<file path="src/rtl/pipeline_hazard_controller_if.sv">
// -----------------------------------------------------------------------------
// pipeline_hazard_controller_if
// Groups the hazard-unit signals exchanged between the pipeline datapath and
// the hazard controller.
//   master : pipeline side, drives register indices / stage controls,
//            receives stall/flush/forward controls and counters.
//   slave  : controller side, the mirror image.
// Parameter CNT_W : width of the performance counters.
// -----------------------------------------------------------------------------
interface pipeline_hazard_controller_if #(
   parameter int unsigned CNT_W = 32
);
   // Decode-stage sources
   logic [4:0]       rs1_DE;
   logic [4:0]       rs2_DE;
   // Execute stage
   logic [4:0]       rs1_EX;
   logic [4:0]       rs2_EX;
   logic [4:0]       rd_EX;
   logic             rf_write_en_EX;
   logic             mem_read_en_EX;
   logic             mispredict_EX;
   // Memory / writeback writers
   logic [4:0]       rd_MEM;
   logic             rf_write_en_MEM;
   logic [4:0]       rd_WB;
   logic             rf_write_en_WB;
   // Data memory handshake
   logic             dmem_req_MEM;
   logic             dmem_ready;
   // Controls back to the pipeline
   logic             stall_F;
   logic             stall_DE;
   logic             flush_DE;
   logic             flush_EX;
   logic             freeze;
   logic [1:0]       forward_a_EX;
   logic [1:0]       forward_b_EX;
   logic [1:0]       state_o;
   logic [CNT_W-1:0] stall_cycles;
   logic [CNT_W-1:0] flush_count;

   modport master (
      output rs1_DE, rs2_DE, rs1_EX, rs2_EX, rd_EX, rf_write_en_EX, mem_read_en_EX,
             mispredict_EX, rd_MEM, rf_write_en_MEM, rd_WB, rf_write_en_WB,
             dmem_req_MEM, dmem_ready,
      input  stall_F, stall_DE, flush_DE, flush_EX, freeze, forward_a_EX, forward_b_EX,
             state_o, stall_cycles, flush_count
   );

   modport slave (
      input  rs1_DE, rs2_DE, rs1_EX, rs2_EX, rd_EX, rf_write_en_EX, mem_read_en_EX,
             mispredict_EX, rd_MEM, rf_write_en_MEM, rd_WB, rf_write_en_WB,
             dmem_req_MEM, dmem_ready,
      output stall_F, stall_DE, flush_DE, flush_EX, freeze, forward_a_EX, forward_b_EX,
             state_o, stall_cycles, flush_count
   );
endinterface

</file>
<file path="src/rtl/pipeline_hazard_controller.sv">
// -----------------------------------------------------------------------------
// pipeline_hazard_controller
// Hazard unit for a 5-stage in-order pipeline: load-use stall, branch
// mispredict flush (with one extra wrong-path flush for the synchronous
// instruction memory), data-memory freeze, and EX operand forwarding.
// Ports:
//   clk - clock, all state on the rising edge
//   rst - asynchronous active-high reset
//   hz  - pipeline_hazard_controller_if.slave (stage info in, controls out)
// Parameter CNT_W : performance counter width.
// Macro HAZARD_PERF_CNT_EN : when defined, builds saturating stall_cycles /
//   flush_count counters; otherwise both read as zero and no flops exist.
// -----------------------------------------------------------------------------
module pipeline_hazard_controller #(
   parameter int unsigned CNT_W = 32
) (
   input logic                         clk,
   input logic                         rst,
   pipeline_hazard_controller_if.slave hz
);

   typedef enum logic [1:0] {
      StRun      = 2'b00,
      StRedirect = 2'b01,
      StMemWait  = 2'b10
   } state_e;

   state_e state_q, state_d;

   logic       freeze;
   logic       load_use;
   logic       in_redirect;
   logic       stall_f, stall_de, flush_de, flush_ex;
   logic [1:0] fwd_a, fwd_b;

   assign freeze      = hz.dmem_req_MEM & ~hz.dmem_ready;
   // Only REDIRECT behaves differently; MEM_WAIT and the unused encoding act as RUN.
   assign in_redirect = (state_q == StRedirect);
   assign load_use    = hz.mem_read_en_EX & hz.rf_write_en_EX & (hz.rd_EX != 5'd0) &
                        ((hz.rd_EX == hz.rs1_DE) | (hz.rd_EX == hz.rs2_DE));

   // Priority: freeze > mispredict > redirect flush > load-use.
   always_comb begin
      stall_f  = 1'b0;
      stall_de = 1'b0;
      flush_de = 1'b0;
      flush_ex = 1'b0;
      state_d  = StRun;
      if (freeze) begin
         stall_f  = 1'b1;
         stall_de = 1'b1;
         state_d  = StMemWait;
      end else if (hz.mispredict_EX) begin
         flush_de = 1'b1;
         flush_ex = 1'b1;
         state_d  = StRedirect;
      end else if (in_redirect) begin
         // Synchronous imem delivers one more wrong-path instruction.
         flush_de = 1'b1;
      end else if (load_use) begin
         stall_f  = 1'b1;
         stall_de = 1'b1;
         flush_ex = 1'b1;
      end
   end

   // Forwarding: MEM is younger than WB, so it wins; x0 never forwards.
   always_comb begin
      fwd_a = 2'b00;
      if (hz.rf_write_en_MEM && hz.rd_MEM != 5'd0 && hz.rd_MEM == hz.rs1_EX) begin
         fwd_a = 2'b10;
      end else if (hz.rf_write_en_WB && hz.rd_WB != 5'd0 && hz.rd_WB == hz.rs1_EX) begin
         fwd_a = 2'b01;
      end
      fwd_b = 2'b00;
      if (hz.rf_write_en_MEM && hz.rd_MEM != 5'd0 && hz.rd_MEM == hz.rs2_EX) begin
         fwd_b = 2'b10;
      end else if (hz.rf_write_en_WB && hz.rd_WB != 5'd0 && hz.rd_WB == hz.rs2_EX) begin
         fwd_b = 2'b01;
      end
   end

   // Outputs are combinational; reset masks them immediately, not at the next edge.
   always_comb begin
      hz.stall_F      = stall_f  & ~rst;
      hz.stall_DE     = stall_de & ~rst;
      hz.flush_DE     = flush_de & ~rst;
      hz.flush_EX     = flush_ex & ~rst;
      hz.freeze       = freeze   & ~rst;
      hz.forward_a_EX = rst ? 2'b00 : fwd_a;
      hz.forward_b_EX = rst ? 2'b00 : fwd_b;
   end

   assign hz.state_o = state_q;

   always_ff @(posedge clk or posedge rst) begin
      if (rst) begin
         state_q <= StRun;
      end else begin
         state_q <= state_d;
      end
   end

`ifdef HAZARD_PERF_CNT_EN
   logic [CNT_W-1:0] stall_cycles_q, stall_cycles_d;
   logic [CNT_W-1:0] flush_count_q, flush_count_d;
   logic [CNT_W-1:0] cnt_one;

   assign cnt_one = {{(CNT_W-1){1'b0}}, 1'b1};

   // Saturate at all-ones instead of wrapping.
   always_comb begin
      stall_cycles_d = stall_cycles_q;
      flush_count_d  = flush_count_q;
      if (stall_de && !(&stall_cycles_q)) begin
         stall_cycles_d = stall_cycles_q + cnt_one;
      end
      if (hz.mispredict_EX && !freeze && !(&flush_count_q)) begin
         flush_count_d = flush_count_q + cnt_one;
      end
   end

   always_ff @(posedge clk or posedge rst) begin
      if (rst) begin
         stall_cycles_q <= '0;
         flush_count_q  <= '0;
      end else begin
         stall_cycles_q <= stall_cycles_d;
         flush_count_q  <= flush_count_d;
      end
   end

   assign hz.stall_cycles = stall_cycles_q;
   assign hz.flush_count  = flush_count_q;
`else
   assign hz.stall_cycles = {CNT_W{1'b0}};
   assign hz.flush_count  = {CNT_W{1'b0}};
`endif

endmodule

</file>
<file path="src/flat_wrapper.sv">
// flat-port wrapper written by rule: the top's interface ports become plain ports
module pipeline_hazard_controller_flat 
#(
   parameter int unsigned CNT_W = 32
)
  (clk, rst, hz_rs1_DE, hz_rs2_DE, hz_rs1_EX, hz_rs2_EX, hz_rd_EX, hz_rf_write_en_EX, hz_mem_read_en_EX, hz_mispredict_EX, hz_rd_MEM, hz_rf_write_en_MEM, hz_rd_WB, hz_rf_write_en_WB, hz_dmem_req_MEM, hz_dmem_ready, hz_stall_F, hz_stall_DE, hz_flush_DE, hz_flush_EX, hz_freeze, hz_forward_a_EX, hz_forward_b_EX, hz_state_o, hz_stall_cycles, hz_flush_count);
  pipeline_hazard_controller_if #(.CNT_W(CNT_W)) hz_i ();
  input logic clk;
  input logic rst;
  input wire logic [$bits(hz_i.rs1_DE)-1:0] hz_rs1_DE;
  input wire logic [$bits(hz_i.rs2_DE)-1:0] hz_rs2_DE;
  input wire logic [$bits(hz_i.rs1_EX)-1:0] hz_rs1_EX;
  input wire logic [$bits(hz_i.rs2_EX)-1:0] hz_rs2_EX;
  input wire logic [$bits(hz_i.rd_EX)-1:0] hz_rd_EX;
  input wire logic [$bits(hz_i.rf_write_en_EX)-1:0] hz_rf_write_en_EX;
  input wire logic [$bits(hz_i.mem_read_en_EX)-1:0] hz_mem_read_en_EX;
  input wire logic [$bits(hz_i.mispredict_EX)-1:0] hz_mispredict_EX;
  input wire logic [$bits(hz_i.rd_MEM)-1:0] hz_rd_MEM;
  input wire logic [$bits(hz_i.rf_write_en_MEM)-1:0] hz_rf_write_en_MEM;
  input wire logic [$bits(hz_i.rd_WB)-1:0] hz_rd_WB;
  input wire logic [$bits(hz_i.rf_write_en_WB)-1:0] hz_rf_write_en_WB;
  input wire logic [$bits(hz_i.dmem_req_MEM)-1:0] hz_dmem_req_MEM;
  input wire logic [$bits(hz_i.dmem_ready)-1:0] hz_dmem_ready;
  output wire logic [$bits(hz_i.stall_F)-1:0] hz_stall_F;
  output wire logic [$bits(hz_i.stall_DE)-1:0] hz_stall_DE;
  output wire logic [$bits(hz_i.flush_DE)-1:0] hz_flush_DE;
  output wire logic [$bits(hz_i.flush_EX)-1:0] hz_flush_EX;
  output wire logic [$bits(hz_i.freeze)-1:0] hz_freeze;
  output wire logic [$bits(hz_i.forward_a_EX)-1:0] hz_forward_a_EX;
  output wire logic [$bits(hz_i.forward_b_EX)-1:0] hz_forward_b_EX;
  output wire logic [$bits(hz_i.state_o)-1:0] hz_state_o;
  output wire logic [$bits(hz_i.stall_cycles)-1:0] hz_stall_cycles;
  output wire logic [$bits(hz_i.flush_count)-1:0] hz_flush_count;
  assign hz_i.rs1_DE = hz_rs1_DE;
  assign hz_i.rs2_DE = hz_rs2_DE;
  assign hz_i.rs1_EX = hz_rs1_EX;
  assign hz_i.rs2_EX = hz_rs2_EX;
  assign hz_i.rd_EX = hz_rd_EX;
  assign hz_i.rf_write_en_EX = hz_rf_write_en_EX;
  assign hz_i.mem_read_en_EX = hz_mem_read_en_EX;
  assign hz_i.mispredict_EX = hz_mispredict_EX;
  assign hz_i.rd_MEM = hz_rd_MEM;
  assign hz_i.rf_write_en_MEM = hz_rf_write_en_MEM;
  assign hz_i.rd_WB = hz_rd_WB;
  assign hz_i.rf_write_en_WB = hz_rf_write_en_WB;
  assign hz_i.dmem_req_MEM = hz_dmem_req_MEM;
  assign hz_i.dmem_ready = hz_dmem_ready;
  assign hz_stall_F = hz_i.stall_F;
  assign hz_stall_DE = hz_i.stall_DE;
  assign hz_flush_DE = hz_i.flush_DE;
  assign hz_flush_EX = hz_i.flush_EX;
  assign hz_freeze = hz_i.freeze;
  assign hz_forward_a_EX = hz_i.forward_a_EX;
  assign hz_forward_b_EX = hz_i.forward_b_EX;
  assign hz_state_o = hz_i.state_o;
  assign hz_stall_cycles = hz_i.stall_cycles;
  assign hz_flush_count = hz_i.flush_count;
  pipeline_hazard_controller #(.CNT_W(CNT_W)) u_core (.clk(clk), .rst(rst), .hz(hz_i));
endmodule
</file>
<file path="config.mk">
export PLATFORM = asap7
export DESIGN_NAME = pipeline_hazard_controller_flat
export DESIGN_NICKNAME = d
export VERILOG_FILES = /design/src/rtl/pipeline_hazard_controller_if.sv /design/src/rtl/pipeline_hazard_controller.sv /design/src/flat_wrapper.sv
export SDC_FILE = /design/constraint.sdc
export NUM_CORES = 1
export LEC_CHECK = 0
export BUFFER_PORTS_ARGS = -buffer_cell BUFx4_ASAP7_75t_R
export CORE_ASPECT_RATIO = 0.6
export CORE_MARGIN = 3
export CORE_UTILIZATION = 37
export CORNER = WC
export DETAILED_ROUTE_END_ITERATION = 8
export PLACE_DENSITY = 0.82
export SKIP_CTS_REPAIR_TIMING = 1
export SLEW_MARGIN = 5
export SYNTH_ARGS = -nofsm -noshare
export SYNTH_HDL_FRONTEND = slang
export SYNTH_SLANG_ARGS = --single-unit
</file>
<file path="constraint.sdc">
# times in ps, capacitances in fF
create_clock -name clk -period 380 [get_ports clk]
set_input_delay 57 -clock clk [delete_from_list [all_inputs] [get_ports clk]]
set_output_delay 57 -clock clk [all_outputs]
set_load 0.5 [all_outputs]
</file>
* Word level (Yosys, flattened, before mapping)
Index checks and enable logic that the tools add are counted.
Cells by class: bitwise operators 11, eq/ne operators 7, muxes and demuxes 17, reductions and logical operators 9
Operators with widths (count):
- $eq 5x5->1 | 6
- $reduce_bool 5->1 | 3
- $mux 1 | 12
- $mux 2 | 5
- $and 1x1->1 | 8
- $logic_and 1x1->1 | 6
- $eq 2x1->1 const B | 1
- $not 1->1 | 2
- $or 1x1->1 | 1
Word-level totals: logic and storage cells 45, bits in registers 2, input bits 44, output and inout bits 75

* Longest topological paths before layout
Gate-level depths: netlist of run 1.
depth after elaboration 8, depth in mapped cells 6, depth with buffers taken out 4

* Worst setup path before layout of run 1
OpenSTA, ideal clock, no wires.
kind input to output, start in hz_rs2_DE[1], end out hz_stall_F, data required time 323.0 ps, arrival time 281.0 ps, setup slack 42.0 ps, stages on the path 6, buffers on the path 2, cells stage by stage XOR2x2 > OR5x1 > NAND2x1 > AO32x1 > BUFx3 > BUFx2
Between the ends: word-level cells in the longest chain between the ends 8
RTL lines:
- start: declaration | RTL line flat_wrapper.sv:11 | input wire logic [$bits(hz_i.rs2_DE)-1:0] hz_rs2_DE;
- $eq 5x5->1 | RTL line pipeline_hazard_controller.sv:40 | ((hz.rd_EX == hz.rs1_DE) | (hz.rd_EX == hz.rs2_DE));
- $or 1x1->1 | RTL line pipeline_hazard_controller.sv:40
- $and 1x1->1 | RTL line pipeline_hazard_controller.sv:39 | assign load_use = hz.mem_read_en_EX & hz.rf_write_en_EX & (hz.rd_EX != 5'd0) &
- $mux 1 (4 in a row)
- $and 1x1->1
- end: declaration | RTL line flat_wrapper.sv:24 | output wire logic [$bits(hz_i.stall_F)-1:0] hz_stall_F;
No other way between the ends.

* Final worst setup path of run 1
start in hz_rd_MEM[3], end out hz_forward_a_EX[0]
Between the ends: word-level cells in the longest chain between the ends 5, elaborated cells on any way between the ends 6, classes of those cells eq/ne (1); mux (2); reduce/logical (3)
RTL lines:
- start: declaration | RTL line flat_wrapper.sv:18 | input wire logic [$bits(hz_i.rd_MEM)-1:0] hz_rd_MEM;
- $reduce_bool 5->1 | RTL line pipeline_hazard_controller.sv:70 | if (hz.rf_write_en_MEM && hz.rd_MEM != 5'd0 && hz.rd_MEM == hz.rs1_EX) begin
- $logic_and 1x1->1 | RTL line pipeline_hazard_controller.sv:70
- $logic_and 1x1->1 (*) | RTL line pipeline_hazard_controller.sv:70
- $mux 2 (*) | RTL line pipeline_hazard_controller.sv:70
- $mux 2 (*) | RTL line pipeline_hazard_controller.sv:90 | hz.forward_a_EX = rst ? 2'b00 : fwd_a;
- end: declaration | RTL line flat_wrapper.sv:29 | output wire logic [$bits(hz_i.forward_a_EX)-1:0] hz_forward_a_EX;
Every way passes the cells marked *; elsewhere a longest branch is shown, timed or not.

==> qor.txt, run 1 <==
1st-iter DRT viols - 6
Cts bufs inserted - 3
Max FFs per register - 2
Num rows - 16
PwrDens - 2410 nW/µm²
First-pass detailed-route iteration total - 2
CP Cell Sequence - BUFx4 -> OR5x1 -> NAND2x1 -> OR4x1 -> AND4x1 -> BUFx4f
CP Data Required Time - 323 ps
Worst Tran Pin Value - 52.6 ps
Post-synth top area share - 33.7%
Post-Synthesis Cells - 136
Ys Warns - 1
Pin count of the biggest net entering global routing - 7
Post-synthesis sequential area ratio - 5.39%
H-tree lvl count - 1
Worst min path class - in2async
Worst VDD drop - 564 µV
# IOs - 119
WHS - 36.1 ps
WP buf/inv - 2
Routed WL - 608 µm
Leading cell types by total area after synthesis - BUFx2 (34%), XOR2x2 (22%), XNOR2x2 (11%)
CTS sink cnt - 2
Syn Area/Cell - 0.103 µm²
Final Hold Fails - 0
Commonest cells in the netlist - BUFx2 (65), XOR2x2 (19), XNOR2x2 (10)
Vias/cell - 5.13
Final Worst Setup Slack - 5.49 ps
Setup violators final - 0
Slew Viols, Final - 0
Final Wtd Congestion - 0.528
Total gr overflow - 0
Slowest CP cell - OR5x1
DP Cell Count - 221
I/O Buffers - 54
Core area - 34.1 µm²
Type of origin of the critical path - input pin
Netlist cell types - 25
Fin crit period - 375 ps
Max clock buf depth - 2
Leakage power - 0.210 µW
Number of synthesized register bits - 2
ANT nets after route - 0
WL/cell - 2.69 µm
Final Cycle Share - 98.6%
Net Switching - 14.8 µW
Slowest cell delay on critical path - 76 ps
Rel. slew slack - 83.6%
Post-synth top flop - DFFASRHQNx1
Pint - 31.2 µW
Async set or reset register ratio after synthesis - 100%
Cell with the most instances after synthesis - BUFx2
CP arrival - 318 ps
Switching share of power - 32.0%
Crit-path max FO - 3
Status - completed
Crit path max-delay family - simple AND/OR/NAND/NOR gates
Placed Instance Area - 18.5 µm²
Syn Std Cell Area - 14.1 µm²
Setup TNS - 0 ps
Root buffer cell - BUFx2
Critical path endpoint category - primary output
Combinational share of power - 72.7%
Number of global-route vias before repair - 1209
CTS tree - built
Max_cap viols - 0
# nets final - 240
Fin cells - 226
CTS clk-pin slew, worst paths - 11 ps
P&R area growth vs syn - 36.4%
Peak Freq - 2.67 GHz
Global-route wire length before repair - 807 µm
Dominant cell type by area after synthesis - BUFx2
Sequential Power Share - 8.7%
Worst setup path startpoint - hz_rd_MEM[3]
Clock share of power - 18.6%
# diodes - 0
Finished Cell Area - 19.2 µm²
Initial Util - 41.3%
DIE AREA - 150 µm²
HPWL Detailed - 593 µm
Die H - 10.8 µm
Crit path kind - in2out
Via Count - 1159
Share of cells above drive strength 1 - 50.0%
Pre-CTS setup slack - -1.84 ps
All-Layer GR Usage - 4.66%
Residual DRC count - 0
RSZ-0062 raised after global routing - no
Die width - 14.0 µm
[area by class of cell]
type / count / area [µm²]
fillers: 215 / 14.9
repair buffers: 58 / 6.08
flip-flops and latches: 2 / 0.758
clock buffers: 3 / 0.219
multi-input cells: 60 / 8.02
tie cells: 66 / 2.89
inverters: 5 / 0.292
well taps: 32 / 0.933
[layout by cell type (no fill, tap or decap), drive strengths merged]
| cell type | instances |
|---|---|
| NOR2 | 4 |
| AND3 | 2 |
| OA21 | 1 |
| INV | 5 |
| TIEHI | 2 |
| AND2 | 2 |
| OR4 | 2 |
| XOR2 | 20 |
| AO32 | 1 |
| AO21 | 1 |
| BUF | 61 |
| AO31 | 1 |
| XNOR2 | 10 |
| OR5 | 5 |
| DFFASRHQN | 2 |
| OA211 | 1 |
| AND4 | 5 |
| NAND2 | 3 |
| TIELO | 64 |
| OR3 | 2 |
[layer usage]
layer | vias up | global-route usage (%) | routed length [µm]
M1 | 424 | - | -
M2 | 509 | 5.32 | 126
M3 | 141 | 7.34 | 207
M4 | 85 | 5.42 | 128
M5 | 0 | 5.89 | 145
M6 | 0 | 0 | 0
M7 | - | 0 | 0
[worst paths after layout]
check,end,cells past startpoint
max,hz_forward_a_EX[0],6
min,u_core.hz.state_o[1],2
max in group asynchronous,u_core.hz.state_o[0],2
min in group clk,u_core.hz.state_o[0],2
[stage by stage]
step           power (µW)  util (%)
6_report             46.2      56.3
5_1_grt              49.0      56.3
4_1_cts              44.7      55.1
3_5_place_dp         36.0      54.5
3_3_place_gp         36.0      54.5
2_1_floorplan        29.7         -
[cell families after synthesis]
kind of cell | synth area share [%]
AOI/OAI and AO/OA | 4.66
and+or+nand+nor | 18.0
xor gates and xnor gates | 34.3
other | 0.622
DFF | 5.39
buffers and inverters | 37.0
[power groups by stage]
stage          logic (µW)  registers, µW  clock network, µW
2_1_floorplan        25.6           4.07                  0
3_3_place_gp         31.9           4.08                  0
3_5_place_dp         31.9           4.08                  0
4_1_cts              32.0           4.04               8.69
5_1_grt              35.9           4.05               9.07
6_report             33.6           4.04               8.59
Power figures use the tool's default switching activity.
==> inputs of run 2 (changes only) <==
- CORE_MARGIN: 3 -> unset
- REMOVE_ABC_BUFFERS: unset -> 1
==> run 2 against run 1 <==
Net effect:
- final cell count is 0.44% lower
- sequential power barely moved
- maximum frequency barely moved
- critical path depth unchanged
- sequential cell count did not move
- power shrank 2.4%
- worst setup slack got worse by 0.20 ps
- utilization shrank 4.0 points
- global-route usage up 1.5 points
- hold slack barely moved
- wire length shrank 41%
- via count shrank 1.5%
- highest routed layer unchanged
==> qor.txt, run 2 (same netlist as run 1, synthesis figures left out) <==
Status - completed
GR peak layer - M2
Critical path endpoint category - primary output
Core area - 36.2 µm² (+6.3%)
Net Switching - 14.1 µW (-5.0%)
Setup TNS - 0 ps (unchanged)
Switching share of power - 31.2% (-0.85 points)
CP arrival - 318 ps (about the same)
Leakage power - 0.206 µW (-2.1%)
Routed WL - 357 µm (-41%)
ANT nets after route - 0 (unchanged)
Via Count - 1142 (-1.5%)
WHS - 36.1 ps (-0.0434 ps)
CP Data Required Time - 323 ps (about the same)
WL/cell - 1.59 µm (-41%)
Crit path kind - in2out
Wire length on M2 - 102 µm (-19%)
Max FFs per register - 2 (unchanged)
Routed wl M4 - 57 µm (-55%)
CP Cell Sequence - BUFx4 -> XOR2x2 -> OR5x1 -> NAND2x1 -> AO32x1 -> BUFx4f
Slowest CP cell - OR5x1
Global-route wire length before repair - 516 µm (-36%)
Crit-path max FO - 2 (-1)
Final core utilization - 52.3% (-4.0 points)
Final Hold Fails - 0 (unchanged)
All-Layer GR Usage - 6.16% (+1.5 points)
Slew Viols, Final - 0 (unchanged)
Worst VDD drop - 607 µV (+7.7%)
Rel. slew slack - 83.2% (-0.32 points)
HPWL Detailed - 335 µm (-44%)
Commonest cells after routing, fill and taps aside - TIELOx1 (64), BUFx4 (41), XOR2x2 (19)
# IOs - 119 (unchanged)
Final Wtd Congestion - 0.521 (-1.2%)
Num rows - 17 (+1)
CTS clk-pin slew, worst paths - 12 ps (about the same)
Pin count of the biggest net entering global routing - 7 (unchanged)
Share of cells above drive strength 1 - 49.2% (-0.79 points)
Root buffer cell - BUFx2
GR Util M2 - 11.3% (+6.0 points)
Worst min path class - in2async
CTS sink cnt - 2 (unchanged)
DR WL M3 - 117 µm (-43%)
Clock share of power - 19.4% (+0.8 points)
Max_cap viols - 0 (unchanged)
Filler instances - 208 (-3.3%)
Die width - 9.96 µm (-29%)
Residual DRC count - 0 (unchanged)
Total gr overflow - 0 (unchanged)
M3 Track Usage GR - 9.07% (+1.7 points)
Final Cycle Share - 98.6% (about the same)
P&R area growth vs syn - 34.6%
Final Worst Setup Slack - 5.28 ps (-0.203 ps)
Max clock buf depth - 2 (unchanged)
H-tree lvl count - 1 (unchanged)
PwrDens - 2380 nW/µm² (-1.2%)
Type of origin of the critical path - input pin
Power Total - 45.1 µW (-2.4%)
Number of global-route vias before repair - 1259 (+4.1%)
M4 Use GR - 2.85% (-2.6 points)
Combinational share of power - 71.7% (-1.0 points)
# nets final - 237 (-1.3%)
DIE AREA - 67.5 µm² (-55%)
1st-iter DRT viols - 25 (+19)
Sequential Power Share - 9.0% (+0.3 points)
Most common cell after layout, fill and taps aside - TIELOx1
Initial Util - 38.9% (-2.4 points)
First-pass detailed-route iteration total - 2 (unchanged)
# diodes - 0 (unchanged)
Worst Tran Pin Value - 53.6 ps (+1.03 ps)
Setup violators final - 0 (unchanged)
Slowest cell delay on critical path - 75 ps (about the same)
Peak Freq - 2.67 GHz (about the same)
Cts bufs inserted - 3 (unchanged)
Pre-CTS setup slack - -0.305 ps (+1.53 ps)
CTS tree - built
Die H - 6.78 µm (-37%)
I/O Buffers - 54 (unchanged)
RSZ-0062 raised after global routing - yes
Fin crit period - 375 ps (+0.203 ps)
Vias/cell - 5.08 (-1.0%)
Pint - 30.8 µW (-1.2%)
## run 2: cell type report
cell class / count / area [µm²] / area share [%]
repair buffers: 55 / 5.77 / 30.5
inverters: 5 / 0.292 / 1.54
multi-input cells: 60 / 8.02 / 42.3
clock buffers: 3 / 0.219 / 1.15
well taps: 34 / 0.991 / 5.23
tie cells: 66 / 2.89 / 15.2
flip-flops and latches: 2 / 0.758 / 4.00
## run 2: worst max-delay path: cells and delay by family
family                 cells  cell delay, ps
buffers and inverters      2              66
AO/OA/AOI/OAI              1              53
XOR/XNOR                   1              39
AND/OR/NAND/NOR            2             102
## run 2: power by group through the flow
stage / Sequential [µW] / Clock [µW] / Combinational [µW]
4_1_cts: 4.04 / 8.88 / 31.5
3_5_place_dp: 4.09 / 0 / 31.4
6_report: 4.04 / 8.75 / 32.3
2_1_floorplan: 4.07 / 0 / 16.4
3_3_place_gp: 4.09 / 0 / 31.4
5_1_grt: 4.05 / 9.41 / 34.0
## run 2: metal layers
| layer | part of all wire [%] | vias to the layer above |
|---|---|---|
| M5 | 22 | 0 |
| M3 | 33 | 151 |
| M7 | 0 | - |
| M1 | - | 419 |
| M4 | 16 | 82 |
| M2 | 29 | 490 |
| M6 | 0 | 0 |
## run 2: through the flow
step,cells,instance area [µm²]
6_report,225,18.9
5_1_grt,225,18.9
4_1_cts,224,18.7
3_5_place_dp,221,18.5
3_3_place_gp,221,18.5
2_1_floorplan,133,12.0
## run 2: path summary, 6_finish.rpt
check | startpoint | endpoint | slack (ps) | cells past startpoint
min | rst | u_core.hz.state_o[1] | 36 | 2
min in group clk | hz_mispredict_EX | u_core.hz.state_o[0] | 54 | 2
max | hz_rs2_DE[1] | hz_stall_F | 5 | 6
max in group asynchronous | rst | u_core.hz.state_o[0] | 323 | 2
==> inputs of run 3 (changes only) <==
- PLACE_DENSITY: 0.82 -> 0.87
==> run 3 against run 2 <==
Net effect:
- global-route usage hardly changed
- sequential power is 1% lower
- non-clock buffer count is 1 higher
- critical path depth stayed put
- critical path type unchanged
- final cell count is 0.44% higher
- clock power is 2.5% higher
==> qor.txt, run 3 (same netlist as run 1, synthesis figures left out) <==
Core area - 36.2 µm² (unchanged)
Placed Instance Area - 18.5 µm² (+0.39%)
Pre-CTS setup slack - -2.28 ps (-1.97 ps)
Final Wtd Congestion - 0.543 (+4.1%)
Slew Viols, Final - 0 (unchanged)
Commonest cells after routing, fill and taps aside - TIELOx1 (64), BUFx4 (41), XOR2x2 (19)
CTS clk-pin slew, worst paths - 12 ps (about the same)
Worst Tran Pin Value - 45.0 ps (-8.65 ps)
Root buffer cell - BUFx2
Fin crit period - 375 ps (-0.00916 ps)
Filler instances - 189 (-9.1%)
Routed wl M4 - 62 µm (+8.8%)
Peak Freq - 2.67 GHz (about the same)
CTS sink cnt - 2 (unchanged)
Residual DRC count - 0 (unchanged)
All-Layer GR Usage - 6.18% (+0.021 points)
Total gr overflow - 0 (unchanged)
Number of global-route vias before repair - 1282 (+1.8%)
ANT nets after route - 0 (unchanged)
Share of cells above drive strength 1 - 49.5% (+0.26 points)
Num rows - 17 (unchanged)
# IOs - 119 (unchanged)
Rel. slew slack - 85.9% (+2.7 points)
Switching share of power - 31.4% (+0.23 points)
Status - completed
Final Worst Setup Slack - 5.29 ps (+0.00916 ps)
Critical path endpoint category - primary output
DR WL M3 - 122 µm (+4.3%)
Most common cell after layout, fill and taps aside - TIELOx1
# nets final - 238 (+0.42%)
Setup violators final - 0 (unchanged)
Routed WL - 358 µm (+0.28%)
Leakage power - 0.207 µW (+0.40%)
PwrDens - 2390 nW/µm² (+0.39%)
Global-route wire length before repair - 524 µm (+1.6%)
Vias/cell - 4.99 (-1.8%)
Crit path kind - in2out
Die H - 6.78 µm (unchanged)
I/O Buffers - 54 (unchanged)
Cts bufs inserted - 3 (unchanged)
HPWL Detailed - 339 µm (+1.2%)
Max FFs per register - 2 (unchanged)
Type of origin of the critical path - input pin
RSZ-0062 raised after global routing - no
Max clock buf depth - 2 (unchanged)
CP arrival - 318 ps (about the same)
Pin count of the biggest net entering global routing - 7 (unchanged)
Worst VDD drop - 674 µV (+11%)
Die width - 9.96 µm (unchanged)
# diodes - 0 (unchanged)
Setup TNS - 0 ps (unchanged)
CP Data Required Time - 323 ps (about the same)
P&R area growth vs syn - 35.1%
Finished Cell Area - 19.0 µm² (+0.38%)
Net Switching - 14.3 µW (+1.5%)
Clock share of power - 19.7% (+0.3 points)
Final Hold Fails - 0 (unchanged)
Initial Util - 38.9% (unchanged)
1st-iter DRT viols - 4 (-84%)
Worst min path class - in2async
First-pass detailed-route iteration total - 2 (unchanged)
WL/cell - 1.58 µm (-0.16%)
Combinational share of power - 71.5% (-0.2 points)
Crit-path max FO - 3 (+1)
Wire length on M2 - 100 µm (-2.0%)
Max_cap viols - 0 (unchanged)
CTS tree - built
Final Cycle Share - 98.6% (about the same)
Via Count - 1127 (-1.3%)
Worst setup path startpoint - hz_rd_MEM[0]
DIE AREA - 67.5 µm² (unchanged)
Sequential Power Share - 8.8% (-0.2 points)
Pint - 31.0 µW (+0.45%)
H-tree lvl count - 1 (unchanged)
==> run 3: power groups by stage <==
stage | Sequential [µW] | Combinational [µW] | Clock [µW]
4_1_cts | 4.04 | 31.6 | 9.06
6_report | 4.00 | 32.5 | 8.97
5_1_grt | 4.02 | 34.0 | 9.45
3_3_place_gp | 4.09 | 31.5 | 0
3_5_place_dp | 4.08 | 31.5 | 0
2_1_floorplan | 4.07 | 16.4 | 0
==> run 3: layout make-up <==
| cell class | count | area [µm²] | area share (%) |
|---|---|---|---|
| tap | 34 | 0.991 | 5.21 |
| clock buffer | 3 | 0.219 | 1.15 |
| inverter | 5 | 0.292 | 1.53 |
| tie | 66 | 2.89 | 15.2 |
| multi-input combinational | 60 | 8.02 | 42.2 |
| sequential | 2 | 0.758 | 3.99 |
| timing repair buffer | 56 | 5.85 | 30.8 |
==> run 3: worst max-delay path: stages <==
cell    delay [ps]
BUFx4           38
XOR2x2          42
OR3x1           45
OR4x1           68
AND4x1          30
BUFx4           38
==> run 3: per-stage QoR <==
stage / hold WS [ps] / instances / power (µW) / utilization, %
global placement: 87.5 / 222 / 35.6 / 51.2
CTS: 34.4 / 225 / 44.7 / 51.8
floorplan: 33.6 / 133 / 20.5 / -
detailed placement: 87.1 / 222 / 35.6 / 51.2
global route: 34.1 / 226 / 47.5 / 52.5
finish: 35.2 / 226 / 45.5 / 52.5
==> run 3: final timing paths <==
check,slack (ps),depth (start not counted),endpoint
worst min-delay path,35,2,u_core.hz.state_o[1]
max in group asynchronous,324,2,u_core.hz.state_o[0]
min in group clk,53,2,u_core.hz.state_o[0]
worst max-delay path,5,6,hz_forward_a_EX[0]
==> run 3: metal layers <==
metal  part of all wire (%)  track usage, %
M2                       28            10.7
M6                        0               0
M4                       17            3.75
M3                       34            9.68
M7                        0               0
M5                       20            7.38
